**src/rtl/key_event_classifier.sv**
```systemverilog
// Per-channel key gesture decoder: turns debounced key levels into
// one-cycle short / long / double press pulses.
//
// Ports:
//   clk          system clock; all state changes on its rising edge
//   rst          asynchronous reset, active low
//   key_level    [N] debounced, clk-synchronous key levels (1 = pressed)
//   short_pulse  [N] single short press completed
//   long_pulse   [N] key held for LONG_CYC samples
//   dbl_pulse    [N] double press detected
module key_event_classifier #(
    parameter int N        = 4,
    parameter int LONG_CYC = 50_000_000,
    parameter int DBL_CYC  = 12_500_000,
    parameter int CNT_W    = 26
) (
    input  logic         clk,
    input  logic         rst,
    input  logic [N-1:0] key_level,
    output logic [N-1:0] short_pulse,
    output logic [N-1:0] long_pulse,
    output logic [N-1:0] dbl_pulse
);

    typedef enum logic [2:0] {
        IDLE,
        PRESS1,
        WAIT2,
        PRESS2,
        HELD
    } state_t;

    localparam logic [CNT_W-1:0] ONE       = CNT_W'(1);
    localparam logic [CNT_W-1:0] LONG_LAST = CNT_W'(LONG_CYC - 1);
    localparam logic [CNT_W-1:0] DBL_LAST  = CNT_W'(DBL_CYC);

    for (genvar i = 0; i < N; i++) begin : g_ch
        state_t           state;
        logic [CNT_W-1:0] cnt;
        logic             s_q;
        logic             l_q;
        logic             d_q;
        logic             k;

        assign k = key_level[i];

        always_ff @(posedge clk or negedge rst) begin
            if (!rst) begin
                state <= IDLE;
                cnt   <= '0;
                s_q   <= 1'b0;
                l_q   <= 1'b0;
                d_q   <= 1'b0;
            end else begin
                s_q <= 1'b0;
                l_q <= 1'b0;
                d_q <= 1'b0;
                unique case (state)
                    IDLE: begin
                        if (k) begin
                            state <= PRESS1;
                            cnt   <= ONE;
                        end
                    end
                    PRESS1: begin
                        if (k) begin
                            // cnt holds the highs seen before this one
                            if (cnt == LONG_LAST) begin
                                l_q   <= 1'b1;
                                state <= HELD;
                                cnt   <= '0;
                            end else begin
                                cnt <= cnt + ONE;
                            end
                        end else begin
                            state <= WAIT2;
                            cnt   <= ONE;
                        end
                    end
                    WAIT2: begin
                        if (k) begin
                            state <= PRESS2;
                            cnt   <= ONE;
                        end else if (cnt == DBL_LAST) begin
                            // double window expired: commit the single press
                            s_q   <= 1'b1;
                            state <= IDLE;
                            cnt   <= '0;
                        end else begin
                            cnt <= cnt + ONE;
                        end
                    end
                    PRESS2: begin
                        if (!k) begin
                            d_q   <= 1'b1;
                            state <= IDLE;
                            cnt   <= '0;
                        end else if (cnt == LONG_LAST) begin
                            // a held second press still counts as double
                            d_q   <= 1'b1;
                            state <= HELD;
                            cnt   <= '0;
                        end else begin
                            cnt <= cnt + ONE;
                        end
                    end
                    HELD: begin
                        if (!k) begin
                            state <= IDLE;
                        end
                        cnt <= '0;
                    end
                    default: begin
                        state <= IDLE;
                        cnt   <= '0;
                    end
                endcase
            end
        end

        assign short_pulse[i] = s_q;
        assign long_pulse[i]  = l_q;
        assign dbl_pulse[i]   = d_q;
    end

endmodule
```
**config.mk**
```make
export PLATFORM = asap7
export DESIGN_NAME = key_event_classifier
export DESIGN_NICKNAME = d
export VERILOG_FILES = /design/src/rtl/key_event_classifier.sv
export SDC_FILE = /design/constraint.sdc
export NUM_CORES = 1
export LEC_CHECK = 0
export BUFFER_PORTS_ARGS = -buffer_cell BUFx2_ASAP7_75t_R
export CAP_MARGIN = 5
export CORE_UTILIZATION = 49
export CORNER = BC
export DETAILED_ROUTE_END_ITERATION = 7
export PLACE_DENSITY = 0.67
export SETUP_SLACK_MARGIN = 2.0
export SYNTH_ARGS = -nofsm -noshare
export SYNTH_HDL_FRONTEND = slang
export SYNTH_SLANG_ARGS = --single-unit
```
**constraint.sdc**
```tcl
# times in ps, capacitances in fF
create_clock -name clk -period 370 [get_ports clk]
set_clock_uncertainty 15 [all_clocks]
set_input_delay 74 -clock clk [delete_from_list [all_inputs] [get_ports clk]]
set_output_delay 74 -clock clk [all_outputs]
set_load 2 [all_outputs]
```
**asap7_excerpts/config.mk**
```make
# Some lines of asap7/config.mk
# The design's config.mk overrides what is set with ?=.
export DONT_USE_CELLS          = *x1p*_ASAP7* *xp*_ASAP7*
export DONT_USE_CELLS          += SDF* ICG*
export MIN_ROUTING_LAYER       ?= M2
export MIN_CLK_ROUTING_LAYER   ?= M4
export MAX_ROUTING_LAYER       ?= M7
```
**asap7_excerpts/tech.lef**
```lef
# Some lines of asap7/lef/asap7_tech_1x_201209.lef
LAYER M1
  TYPE ROUTING ;
  DIRECTION VERTICAL ;
  PITCH 0.036 ;
  WIDTH 0.018 ;
END M1
LAYER M2
  TYPE ROUTING ;
  DIRECTION HORIZONTAL ;
  WIDTH 0.018 ;
  PITCH 0.045 0.036 ;
END M2
LAYER M3
  TYPE ROUTING ;
  DIRECTION VERTICAL ;
  PITCH 0.036 ;
  WIDTH 0.018 ;
END M3
LAYER M4
  TYPE ROUTING ;
  DIRECTION HORIZONTAL ;
  PITCH 0.048 ;
  WIDTH 0.024 ;
END M4
LAYER M5
  TYPE ROUTING ;
  DIRECTION VERTICAL ;
  PITCH 0.048 ;
  WIDTH 0.024 ;
END M5
LAYER M6
  TYPE ROUTING ;
  DIRECTION HORIZONTAL ;
  PITCH 0.064 ;
  WIDTH 0.032 ;
END M6
LAYER M7
  TYPE ROUTING ;
  DIRECTION VERTICAL ;
  PITCH 0.064 ;
  WIDTH 0.032 ;
  TYPE ROUTING ;
  DIRECTION VERTICAL ;
END M7
# Some lines of asap7/lef/asap7sc7p5t_28_R_1x_220121a.lef
SITE asap7sc7p5t
  CLASS CORE ;
  SIZE 0.054 BY 0.270 ;
END asap7sc7p5t
```
**asap7_excerpts/setRC.tcl**
```tcl
# Some lines of asap7/setRC.tcl
# Resistance in kohm and capacitance in fF, per um of wire. Final timing uses extracted values instead.
set_layer_rc -layer M2 -resistance 4.62311E-02 -capacitance 1.84542E-01
set_layer_rc -layer M3 -resistance 3.63251E-02 -capacitance 1.53955E-01
set_layer_rc -layer M4 -resistance 2.03083E-02 -capacitance 1.89434E-01
set_layer_rc -layer M5 -resistance 1.93005E-02 -capacitance 1.71593E-01
set_layer_rc -layer M6 -resistance 1.18619E-02 -capacitance 1.76146E-01
set_layer_rc -layer M7 -resistance 1.25311E-02 -capacitance 1.47030E-01
set_wire_rc -signal -resistance 3.23151E-02 -capacitance 1.73323E-01
set_wire_rc -clock -resistance 5.13971E-02 -capacitance 1.44549E-01
```
**asap7_excerpts/cells.lib**
```liberty
/* Excerpt of the cell library that the flow read, with its values unchanged. Cells: for some kinds
   of gate, the type with the most instances after synthesis of run 1. Some cells of the worst setup
   path after synthesis of run 1 are included. Some of that path's arcs have their delay table, with
   only the index points near the path's slews and loads. Further tables are examples, with their
   first few index points only. Units and nominal conditions, the same in each file, are given once.
   Everything else is left out. */
/* asap7/lib/NLDM/asap7sc7p5t_INVBUF_RVT_FF_nldm_220122.lib.gz */
library (asap7sc7p5t_INVBUF_RVT_FF_nldm_211120) {
  delay_model : table_lookup;
  capacitive_load_unit (1,ff);
  leakage_power_unit : "1pW";
  time_unit : "1ps";
  voltage_unit : "1V";
  input_threshold_pct_fall : 50;
  input_threshold_pct_rise : 50;
  nom_temperature : 0;
  nom_voltage : 0.77;
  output_threshold_pct_fall : 50;
  output_threshold_pct_rise : 50;
  slew_lower_threshold_pct_fall : 10;
  slew_lower_threshold_pct_rise : 10;
  slew_upper_threshold_pct_fall : 90;
  slew_upper_threshold_pct_rise : 90;
  operating_conditions (PVT_0P77V_0C) {
    process : 1;
    temperature : 0;
    voltage : 0.77;
  }
  lu_table_template (delay_template_7x7_x1) {
    variable_1 : input_net_transition;
    variable_2 : total_output_net_capacitance;
  }
  cell (BUFx2_ASAP7_75t_R) {
    area : 0.0729;
    pin (Y) {
      direction : output;
      function : "A";
      timing () {
        related_pin : "A";
        timing_sense : positive_unate;
        timing_type : combinational;
        cell_fall (delay_template_7x7_x1) {
          index_1 ("5, 10");
          index_2 ("5.76, 11.52");
          values ( \
            "19.421, 26.363", \
            "21.0313, 27.9712" \
          );
        }
      }
    }
    pin (A) {
      direction : input;
      capacitance : 0.577042;
    }
  }
  cell (INVx1_ASAP7_75t_R) {
    area : 0.04374;
    leakage_power () {
      value : 32.6162;
    }
    pin (Y) {
      direction : output;
      function : "!A";
      timing () {
        related_pin : "A";
        timing_sense : negative_unate;
        timing_type : combinational;
        cell_fall (delay_template_7x7_x1) {
          index_1 ("20, 40, 80");
          index_2 ("0.72, 1.44, 2.88");
          values ( \
            "7.4414, 10.1602, 14.3589", \
            "9.35102, 13.0167, 18.6943", \
            "11.6061, 16.525, 24.021" \
          );
        }
      }
    }
    pin (A) {
      direction : input;
      capacitance : 0.683716;
    }
  }
}
/* asap7/lib/NLDM/asap7sc7p5t_SIMPLE_RVT_FF_nldm_211120.lib.gz */
library (asap7sc7p5t_SIMPLE_RVT_FF_nldm_250407) {
  lu_table_template (delay_template_7x7) {
    variable_1 : input_net_transition;
    variable_2 : total_output_net_capacitance;
  }
  cell (AND2x2_ASAP7_75t_R) {
    area : 0.08748;
    pin (Y) {
      direction : output;
      function : "(A * B)";
      timing () {
        related_pin : "B";
        timing_sense : positive_unate;
        timing_type : combinational;
        cell_rise (delay_template_7x7) {
          index_1 ("5, 10");
          index_2 ("1.44, 2.88, 5.76");
          values ( \
            "14.5526, 17.064, 21.3821", \
            "16.0074, 18.5079, 22.8394" \
          );
        }
      }
    }
    pin (A) {
      direction : input;
      capacitance : 0.565527;
    }
    pin (B) {
      direction : input;
      capacitance : 0.577011;
    }
  }
  cell (AND3x1_ASAP7_75t_R) {
    area : 0.08748;
    cell_leakage_power : 64.4823;
    leakage_power () {
      value : 64.4823;
    }
    pin (Y) {
      direction : output;
      function : "(A * B * C)";
    }
    pin (A) {
      direction : input;
      capacitance : 0.653322;
    }
    pin (B) {
      direction : input;
      capacitance : 0.612447;
    }
    pin (C) {
      direction : input;
      capacitance : 0.645417;
    }
  }
  cell (AND4x1_ASAP7_75t_R) {
    area : 0.10206;
    pin (Y) {
      direction : output;
      function : "(A * B * C * D)";
      timing () {
        related_pin : "D";
        timing_sense : positive_unate;
        timing_type : combinational;
        cell_fall (delay_template_7x7) {
          index_1 ("10, 20, 40");
          index_2 ("0.72, 1.44, 2.88");
          values ( \
            "13.6485, 15.6408, 19.234", \
            "16.7006, 18.7098, 22.2957", \
            "21.0264, 23.119, 26.7831" \
          );
        }
      }
    }
    pin (A) {
      direction : input;
      capacitance : 0.65759;
    }
    pin (B) {
      direction : input;
      capacitance : 0.613859;
    }
    pin (C) {
      direction : input;
      capacitance : 0.612111;
    }
    pin (D) {
      direction : input;
      capacitance : 0.630056;
    }
  }
  cell (NAND2x1_ASAP7_75t_R) {
    area : 0.08748;
    cell_leakage_power : 73.0228;
    leakage_power () {
      value : 73.0228;
    }
    pin (Y) {
      direction : output;
      function : "(!A) + (!B)";
    }
    pin (A) {
      direction : input;
      capacitance : 1.07898;
    }
    pin (B) {
      direction : input;
      capacitance : 1.08055;
    }
  }
  cell (OR3x1_ASAP7_75t_R) {
    area : 0.08748;
    cell_leakage_power : 72.8067;
    leakage_power () {
      value : 72.8067;
    }
    pin (Y) {
      direction : output;
      function : "(A) + (B) + (C)";
      timing () {
        related_pin : "C";
        timing_sense : positive_unate;
        timing_type : combinational;
        cell_fall (delay_template_7x7) {
          index_1 ("20, 40, 80");
          index_2 ("2.88, 5.76");
          values ( \
            "29.1497, 36.5426", \
            "31.9081, 39.4055", \
            "36.1276, 43.787" \
          );
        }
      }
    }
    pin (A) {
      direction : input;
      capacitance : 0.653695;
    }
    pin (B) {
      direction : input;
      capacitance : 0.613187;
    }
    pin (C) {
      direction : input;
      capacitance : 0.646268;
    }
  }
  cell (OR5x1_ASAP7_75t_R) {
    area : 0.11664;
    pin (Y) {
      direction : output;
      function : "(A) + (B) + (C) + (D) + (E)";
      timing () {
        related_pin : "E";
        timing_sense : positive_unate;
        timing_type : combinational;
        cell_fall (delay_template_7x7) {
          index_1 ("20, 40, 80");
          index_2 ("1.44, 2.88, 5.76");
          values ( \
            "36.968, 42.1233, 50.6051", \
            "39.3605, 44.5211, 53.0345", \
            "42.4702, 47.7857, 56.4203" \
          );
        }
      }
    }
    pin (A) {
      direction : input;
      capacitance : 0.56734;
    }
    pin (B) {
      direction : input;
      capacitance : 0.522478;
    }
    pin (C) {
      direction : input;
      capacitance : 0.520474;
    }
    pin (D) {
      direction : input;
      capacitance : 0.52088;
    }
    pin (E) {
      direction : input;
      capacitance : 0.561649;
    }
  }
  cell (XOR2x2_ASAP7_75t_R) {
    area : 0.16038;
    pin (Y) {
      direction : output;
      function : "(A * !B) + (!A * B)";
      timing () {
        related_pin : "B";
        timing_sense : non_unate;
        timing_type : combinational;
        cell_rise (delay_template_7x7) {
          index_1 ("20, 40");
          index_2 ("1.44, 2.88");
          values ( \
            "28.3523, 30.9757", \
            "32.7811, 35.3928" \
          );
        }
      }
    }
    pin (A) {
      direction : input;
      capacitance : 0.995826;
    }
    pin (B) {
      direction : input;
      capacitance : 1.08174;
    }
  }
}
/* asap7/lib/NLDM/asap7sc7p5t_SEQ_RVT_FF_nldm_220123.lib */
library (asap7sc7p5t_SEQ_RVT_FF_nldm_220123) {
  power_lut_template (passive_power_template_7x1) {
    variable_1 : input_transition_time;
  }
  cell (DFFASRHQNx1_ASAP7_75t_R) {
    area : 0.37908;
    leakage_power () {
      value : 190.671;
    }
    pin (QN) {
      direction : output;
      function : "IQN";
    }
    pin (CLK) {
      direction : input;
      capacitance : 0.503152;
      internal_power () {
        when : "(!D * !RESETN * !SETN * !QN)";
        rise_power (passive_power_template_7x1) {
          index_1 ("5, 10");
          values ( \
            "0.3345, 0.32966" \
          );
        }
      }
    }
    pin (D) {
      direction : input;
      capacitance : 0.623429;
    }
    pin (RESETN) {
      direction : input;
      capacitance : 0.802909;
    }
    pin (SETN) {
      direction : input;
      capacitance : 1.16446;
    }
    ff (IQN,IQNN) {
      clear : "!SETN";
      clocked_on : "CLK";
      next_state : "!D";
      preset : "!RESETN";
    }
  }
}
```
Cells and area after synthesis of run 1, for the excerpt's cell types
Instances and area
  DFFASRHQNx1: number 128, area 48.522 um2
  AND3x1: number 75, area 6.561 um2
  INVx1: number 59, area 2.581 um2
  OR3x1: number 57, area 4.986 um2
  NAND2x1: number 52, area 4.549 um2
  AND2x2: number 39, area 3.412 um2
  BUFx2: number 32, area 2.333 um2
  AND4x1: number 27, area 2.756 um2
  XOR2x2: number 17, area 2.726 um2
  OR5x1: number 16, area 1.866 um2
  types not in the excerpt (25): number 204, area 22.803 um2
  total: number 706, area 103.095 um2

Cell delays on the worst setup path before layout of run 1
No wires, ideal clock.
Start of the path
  kind: input to register
  arrival at the input port: 74.0 ps
Arc by arc
  BUFx2: pins A to Y, transitions rise to rise, slew at the input 0.0 ps, fanout 9, load 6.00 fF, arc delay 18.0 ps
  INVx1: pins A to Y, transitions rise to fall, slew at the input 20.6 ps, fanout 4, load 2.49 fF, arc delay 13.3 ps
  AND4x1: pins D to Y, transitions fall to fall, slew at the input 16.7 ps, fanout 2, load 1.19 fF, arc delay 17.0 ps
  BUFx2: pins A to Y, transitions fall to fall, slew at the input 9.0 ps, fanout 10, load 7.51 fF, arc delay 22.8 ps
  OR3x1: pins C to Y, transitions fall to fall, slew at the input 21.5 ps, fanout 6, load 4.59 fF, arc delay 33.8 ps
  OR5x1: pins E to Y, transitions fall to fall, slew at the input 27.5 ps, fanout 3, load 2.76 fF, arc delay 42.6 ps
  XOR2x2: pins B to Y, transitions fall to rise, slew at the input 22.3 ps, fanout 1, load 0.58 fF, arc delay 27.3 ps
  AND2x2: pins B to Y, transitions rise to rise, slew at the input 6.8 ps, fanout 1, load 0.62 fF, arc delay 13.7 ps
End of the path
  data arrival time: 262.5 ps
  data required time: 340.4 ps
  path slack: 77.9 ps

==> impl_metrics.yaml, run 1 <==
status:
  outcome: "complete, no violations"
final_layout:
  fin_area_sq_um: 116
  layout_common_cells: "DFFASRHQNx1 (128), TIEHIx1 (128), AND3x1 (75), INVx1 (59), OR3x1 (57)"
  insertedDiodeCount: 0
  finalNonFillerCells: 951
  nets: 838
  n_fill_cell: 1057
  drive_gt1_share_pct: 21.2
  area_delta_synth_final_pct: 12.1
routing:
  wl_per_cell_um: 1.83
  ant_nets: 0
  drc: 0
  drt_iter0_drc: 173
  viasPerCell: 7.28
  firstDrtPassIters: 3
  routed-wl-m4_um: 109
  wl_um: 1740
  m2_length_um: 702
  m3_length_um: 902
  vias: 6924
timing:
  fin_crit_sh_pct: 86.1
  max-slew-margin-rel_pct: 44.4
  fmax_mhz: 3140
  rsz0062_at_grt: "no"
  tns_ps: 0
  fin_crit_ps: 318
  maxSlewViolCount: 0
  tightest_slew_ps: 178
  worst_slack_ps: 51.6
  hold_viol: 0
  setup_viol: 0
flow_run:
  max_cap_viol_count: 0
logic_synthesis:
  synthArstFlopShare_pct: 100
  yosysWarnings: 1
  ys_seq_area_share_pct: 47.1
  syn_area_sq_um: 103
  ys.flop_type: "DFFASRHQNx1"
  ys_ff_latch: 128
  syn_area_per_cell_sq_um: 0.146
  synthCells: 706
  ys_types: 35
grt:
  grt.total_usage_pct: 8.10
  grt-ovfl-total: 0
  grt_pass1_vias: 6266
  grt_pass1_wl_um: 2920
  grt_max_degree: 68
clock_tree:
  cts_max_path_buffers: 2
  cts_buffers: 17
  htreeDepth: 4
  tritoncts: "done"
  clk_pin_slew_ps: 12
  cts_setup_buffers: 0
  ctsHoldBuffers: 0
  cts.sinks: 128
  clkLatencyLatePin_ps: 62
  cts-root-buf: "BUFx4"
  ctsResizeCount: 0
placement:
  place_congestion: 0.589
  io_buffers: 17
  dp_cells: 919
  dp_hpwl_um: 1230
  placed_cell_area_sq_um: 110
  preCtsSetupSlack_ps: 57.5
worst_setup_path:
  worstPathMaxFanout: 25
  reg2reg_depth: 6
  startpoint_type: "register"
  critPathTopFamily: "simple AND/OR/NAND/NOR gates"
  required_ps: 410
  path_cells: "OR4x1 -> OR4x1 -> OR4x2 -> NAND3x1 -> AOI21x1 -> OA211x2"
  end_kind: "register"
  crit_slowest_cell: "DFFASRHQNx1"
  worstPathArrival_ps: 359
  cp_slowest_stage_delay_ps: 56
  critical_path_buf_inv_count: 0
  cp_common_cell: "OR4x1"
  path_class: "reg2reg"
  cp_num_cells: 6
floorplan:
  start_util_pct: 49.8
  num_rows: 53
  io-pin-count: 18
  die_h_um: 16.5
  die_area_sq_um: 272
  die_width_um: 16.5
  coreArea_sq_um: 207
hold_path:
  min_path_type: "in2reg"
  whs_path_depth: 2
power:
  leakagePower_nw: 53.3
  ir_drop_v: 0.00416
  p_per_area_nw_per_um2: 9220
## flip-flops by register name, indices dropped and copies added, names as in the netlist
register    count
g_ch.cnt      104
g_ch.state     12
g_ch.l_q        4
g_ch.d_q        4
g_ch.s_q        4
## kinds of logic after synthesis
group                  synth area share (%)
other                                0.0424
buffers and inverters                  5.81
AO/OA/AOI/OAI                          9.52
flip-flops                             47.1
AND/OR/NAND/NOR                        33.4
XOR/XNOR                               4.20
## per-layer routing
layer,share of wire (%),vias to the layer above,GRT usage [%]
M3,52,279,16.5
M6,0,0,0
M4,6.3,29,2.26
M1,-,2619,-
M2,40,3997,19.2
M7,0,-,0
M5,1.3,0,1.76
## power by group
part           leakage, nW  internal, W  switching [W]
Combinational         35.2    0.0000465      0.0000708
Sequential            13.0     0.000325      0.0000285
Clock                 5.02     0.000379       0.000216
Total                 53.3     0.000750       0.000316
## cell type report
type	instances	area, sq um	share of cell area [%]
multi-input cells	476	48.5	42.0
flip-flops and latches	128	48.5	42.0
tie cells	128	5.60	4.84
clock buffers	26	4.97	4.30
well taps	106	3.09	2.67
inverters	60	2.64	2.28
repair buffers	21	1.72	1.49
clock inverters	6	0.496	0.429
## cells in the mapped netlist, types with 10 or more instances
library cell  instances  area, sq um
DFFASRHQNx1         128         48.5
AND3x1               75         6.56
INVx1                59         2.58
OR3x1                57         4.99
NAND2x1              52         4.55
OR4x1                41         4.18
AND2x2               39         3.41
OAI21x1              38         4.43
BUFx2                32         2.33
AND4x1               27         2.76
OR2x2                24         2.10
OA211x2              18         2.10
XOR2x2               17         2.73
OR5x1                16         1.87
AO21x1               12         1.05
NOR2x1               11        0.962
XNOR2x2              10         1.60
## path summary, 6_finish.rpt
path                            startpoint              end  slack [ps]
setup / recovery           g_ch[3].cnt[12]  g_ch[3].cnt[17]          52
hold / removal                key_level[2]      g_ch[2].l_q          16
setup reg to reg           g_ch[3].cnt[12]  g_ch[3].cnt[17]          52
hold reg to reg             g_ch[3].cnt[9]   g_ch[3].cnt[9]          36
max in group asynchronous              rst   g_ch[1].cnt[7]         226
min in group asynchronous              rst  g_ch[3].cnt[20]          19
## through the flow
stage               util [%]  hold slack, ps  power (W)
global route            55.8            13.5    0.00110
finish                  55.8            16.5    0.00107
floorplan                  -            33.4   0.000463
detailed placement      53.2            36.1   0.000476
CTS                     55.8            14.1    0.00107
global placement        53.2            35.2   0.000474
Note: power is estimated with default switching activity, not from simulation.
==> run 2, diff against run 1 <==
Settings changed: CORE_UTILIZATION 49 to 52, PLACE_DENSITY 0.67 to 0.7.
Clock period 370 ps to 340 ps, I/O delays scaled along.
==> run 2 against run 1 <==
Against the previous run:
- die area down 5.1%
- combinational power up 11%
- non-clock buffer count up 2
- critical path type unchanged
- critical endpoint is now g_ch[0].cnt[15]
- highest routed layer unchanged
==> impl_metrics.yaml, run 2 (same netlist as run 1, synthesis figures left out) <==
timing:
  max-slew-margin-rel_pct: 60.8
  maxSlewViolCount: 0
  hold_viol: 0
  tns_ps: 0
  setup_viol: 0
  fin_crit_sh_pct: 88.0
  fmax_mhz: 3340
  tightest_slew_ps: 126
  fin_crit_ps: 299
  rsz0062_at_grt: "no"
clock_tree:
  cts_buffers: 17
  htreeDepth: 4
  tritoncts: "done"
  cts_max_path_buffers: 2
  clk_pin_slew_ps: 12
  cts_setup_buffers: 0
  clkLatencyLatePin_ps: 62
  cts-root-buf: "BUFx4"
  ctsHoldBuffers: 0
  ctsResizeCount: 0
  cts.sinks: 128
hold_path:
  min_path_type: "in2async"
floorplan:
  die_width_um: 16.1
  start_util_pct: 53.3
  num_rows: 51
  die_area_sq_um: 259
  io-pin-count: 18
  die_h_um: 16.1
  coreArea_sq_um: 193
placement:
  io_buffers: 17
  place_congestion: 0.564
  dp_hpwl_um: 1230
routing:
  ant_nets: 0
  wl_um: 1760
  viasPerCell: 7.40
  vias: 7007
  wl_per_cell_um: 1.86
  drc: 0
  firstDrtPassIters: 4
  drt_iter0_drc: 171
power:
  ir_drop_v: 0.00431
  p_per_area_nw_per_um2: 9600
  leakagePower_nw: 52.7
  power.total_w: 0.00110
final_layout:
  top_register: "g_ch.cnt"
  drive_gt1_share_pct: 21.2
  area_delta_synth_final_pct: 11.5
  largestRegisters: "g_ch.cnt: 104 flops, g_ch.state: 12 flops"
  largest_reg_flops: 104
  n_fill_cell: 987
  insertedDiodeCount: 0
  nets: 840
  layout_common_cells: "DFFASRHQNx1 (128), TIEHIx1 (128), AND3x1 (75), INVx1 (59), OR3x1 (57)"
status:
  outcome: "complete, no violations"
worst_setup_path:
  startpoint_type: "register"
  worstPathMaxFanout: 25
  end_kind: "register"
  path_class: "reg2reg"
  path_cells: "OR3x1 -> OR4x2 -> OR4x1 -> AND4x1 -> OR3x2 -> OA211x2"
  required_ps: 380
  critical_path_buf_inv_count: 0
  critPathTopFamily: "simple AND/OR/NAND/NOR gates"
  worstPathArrival_ps: 339
  cp_slowest_stage_delay_ps: 53
  crit_slowest_cell: "DFFASRHQNx1"
grt:
  grt_max_degree: 53
  grt.total_usage_pct: 8.42
  grt_pass1_vias: 6461
  grt_pass1_wl_um: 2970
  grt-ovfl-total: 0
flow_run:
  max_cap_viol_count: 0
[run 2: final timing paths]
kind,slack (ps),cells after the start,start,end
setup / recovery,41,6,g_ch[0].cnt[0],g_ch[0].cnt[15]
hold / removal,9,1,rst,g_ch[3].state[1]
setup reg to reg,41,6,g_ch[0].cnt[0],g_ch[0].cnt[15]
hold reg to reg,37,2,g_ch[3].cnt[21],g_ch[3].cnt[21]
max in group asynchronous,215,2,rst,g_ch[2].cnt[1]
min in group clk,11,2,key_level[2],g_ch[2].state[2]
[run 2: metrics by stage]
stage / utilization (%) / worst slack [ps] / std cells / hold WS [ps] / cell area [sq um]
after floorplan: - / 53.9 / 833 / 33.4 / 109
after global placement: 57.0 / 44.1 / 917 / 35.1 / 110
after detailed placement: 57.0 / 41.4 / 917 / 35.8 / 110
after CTS: 59.5 / 41.8 / 947 / 6.96 / 115
after global routing: 59.5 / 34.2 / 947 / 7.96 / 115
final: 59.5 / 40.9 / 947 / 9.14 / 115
[run 2: worst register-to-register path, stage delays in order (launching register included)]
cell and delay [ps]:
DFFASRHQNx1 53, OR3x1 34, OR4x2 43, OR4x1 37, AND4x1 19, OR3x2 48, OA211x2 44
[run 2: layer usage]
metal	track usage, %	part of all wire, %	wire (um)	vias up
M1	-	-	-	2621
M2	19.7	38	660	3973
M3	17.3	52	914	384
M4	2.27	8.9	156	29
M5	1.89	1.4	25	0
M6	0	0	0	0
M7	0	0	0	-
[run 2: final cells by class]
class | instances | area, sq um | area share, %
clock inverters | 4 | 0.306 | 0.266
clock buffers | 26 | 4.51 | 3.92
multi-input cells | 476 | 48.5 | 42.2
tie cells | 128 | 5.60 | 4.87
flip-flops and latches | 128 | 48.5 | 42.2
inverters | 60 | 2.64 | 2.30
well taps | 102 | 2.97 | 2.59
repair buffers | 23 | 1.90 | 1.65
[run 2: where the power goes]
group | leakage (nW) | internal (W) | switching (W) | total [W]
Clock | 4.37 | 0.000364 | 0.000225 | 0.000590
Combinational | 35.4 | 0.0000514 | 0.0000784 | 0.000130
Sequential | 13.0 | 0.000353 | 0.0000310 | 0.000384
==> run 3, diff against run 2 <==
Settings changed: CORE_UTILIZATION 52 to 55, PLACE_DENSITY 0.7 to 0.74.
==> run 3 against run 2 <==
Against the previous run:
- sequential share of layout area decreased by 0.15 points
- final area increased by 0.35%
- fmax decreased by 0.69%
- critical path depth unchanged
- flip-flop and latch count unchanged
- worst hold slack got worse by 1.9 ps
- worst setup slack got worse by 2.1 ps
- non-clock buffer count increased by 5
- cell count increased by 0.42%
- first-iteration DRC count increased by 20%
- die area decreased by 4.8%
- critical endpoint unchanged
==> impl_metrics.yaml, run 3 (same netlist as run 1, synthesis figures left out) <==
timing:
  fmax_mhz: 3320
  tightest_slew_ps: 117
  tns_ps: 0
  worst_slack_ps: 38.8
  rsz0062_at_grt: "no"
  setup_viol: 0
  holdWs_ps: 7.23
  fin_crit_ps: 301
  hold_viol: 0
  fin_crit_sh_pct: 88.6
  max-slew-margin-rel_pct: 63.4
  maxSlewViolCount: 0
clock_tree:
  ctsResizeCount: 0
  ctsHoldBuffers: 1
  tritoncts: "done"
  clk_pin_slew_ps: 12
  htreeDepth: 4
  cts_max_path_buffers: 2
  cts-root-buf: "BUFx4"
  cts_setup_buffers: 0
  cts_buffers: 17
  clkLatencyLatePin_ps: 63
  cts.sinks: 128
grt:
  grt-ovfl-total: 0
  grt_pass1_wl_um: 2930
  grt_pass1_vias: 6381
  grt.total_usage_pct: 8.88
  grt_max_degree: 44
worst_setup_path:
  cp_slowest_stage_delay_ps: 54
  worstPathMaxFanout: 25
  worstReg2RegEnd: "g_ch[0].cnt[15]"
  critical_path_buf_inv_count: 0
  startpoint_type: "register"
  required_ps: 381
  path_class: "reg2reg"
  path_cells: "OR3x1 -> OR4x2 -> OR4x1 -> AND4x1 -> OR3x2 -> OA211x2"
  end_kind: "register"
  rr_startpoint: "g_ch[0].cnt[0]"
  crit_slowest_cell: "DFFASRHQNx1"
  worstPathArrival_ps: 342
  critPathTopFamily: "simple AND/OR/NAND/NOR gates"
  rrSetupSlack_ps: 39
  reg2reg_depth: 6
final_layout:
  nets: 845
  drive_gt1_share_pct: 21.7
  largestRegisters: "g_ch.cnt: 104 flops, g_ch.state: 12 flops"
  fin_util_pct: 62.6
  layout_common_cells: "DFFASRHQNx1 (128), TIEHIx1 (128), AND3x1 (75), INVx1 (59), OR3x1 (57)"
  largest_reg_flops: 104
  insertedDiodeCount: 0
  finalNonFillerCells: 951
  top_register: "g_ch.cnt"
  n_fill_cell: 908
  area_delta_synth_final_pct: 11.9
placement:
  dp_cells: 919
  dp_hpwl_um: 1250
  preCtsSetupSlack_ps: 42.3
  place_congestion: 0.596
  io_buffers: 17
floorplan:
  coreArea_sq_um: 184
  die_area_sq_um: 246
  io-pin-count: 18
  die_h_um: 15.7
  start_util_pct: 55.9
  die_width_um: 15.7
  num_rows: 50
routing:
  vias: 7002
  firstDrtPassIters: 4
  drc: 0
  wl_um: 1730
  viasPerCell: 7.36
  ant_nets: 0
  wl_per_cell_um: 1.82
  drt_iter0_drc: 205
hold_path:
  min_path_type: "in2async"
status:
  outcome: "complete, no violations"
power:
  leakagePower_nw: 53.2
  ir_drop_v: 0.00357
  p_per_area_nw_per_um2: 9640
flow_run:
  max_cap_viol_count: 0
[run 3: cell types whose count changed in the layout (fill, tap and decap cells not counted), sizes merged]
| cell | delta |
|---|---|
| BUF | -1 |
| INV | +7 |
[run 3: how the worst max path moves through the flow]
stage,cells past startpoint,end,from
global placement,7,g_ch[3].cnt[24],key_level[3]
global route,6,g_ch[0].cnt[15],g_ch[0].cnt[0]
finish,6,g_ch[0].cnt[15],g_ch[0].cnt[0]
floorplan,8,g_ch[0].cnt[11],key_level[0]
detailed placement,7,g_ch[3].cnt[24],key_level[3]
CTS,6,g_ch[0].cnt[15],g_ch[0].cnt[0]
[run 3: final cells by class]
| class | count | area, sq um | area share [%] |
|---|---|---|---|
| multi-input cells | 476 | 48.5 | 42.1 |
| flip-flops and latches | 128 | 48.5 | 42.1 |
| tie cells | 128 | 5.60 | 4.85 |
| clock buffers | 20 | 4.01 | 3.47 |
| well taps | 100 | 2.92 | 2.53 |
| inverters | 60 | 2.64 | 2.29 |
| repair buffers | 28 | 2.20 | 1.91 |
| clock inverters | 11 | 0.962 | 0.834 |
[run 3: worst reg2reg max path, stage by stage (launching register included)]
cell         delay, ps
DFFASRHQNx1         54
OR3x1               34
OR4x2               43
OR4x1               37
AND4x1              18
OR3x2               48
OA211x2             46
[run 3: per-stage QoR]
stage | area [sq um] | total power, W
final | 115 | 0.00111
after CTS | 115 | 0.00112
after detailed placement | 110 | 0.000521
after global placement | 110 | 0.000518
after floorplan | 109 | 0.000504
after global routing | 115 | 0.00115
[run 3: where the power goes]
group | internal [W] | switching [W]
logic | 0.0000529 | 0.0000801
clock network | 0.000349 | 0.000248
registers | 0.000353 | 0.0000289
[run 3: metal layers]
| metal | vias to the layer above | wire length [um] | global-route usage (%) |
|---|---|---|---|
| M1 | 2632 | - | - |
| M4 | 35 | 138 | 2.15 |
| M2 | 3934 | 657 | 20.5 |
| M6 | 0 | 0 | 0 |
| M3 | 401 | 905 | 18.3 |
| M7 | - | 0 | 0.0699 |
| M5 | 0 | 31 | 2.38 |
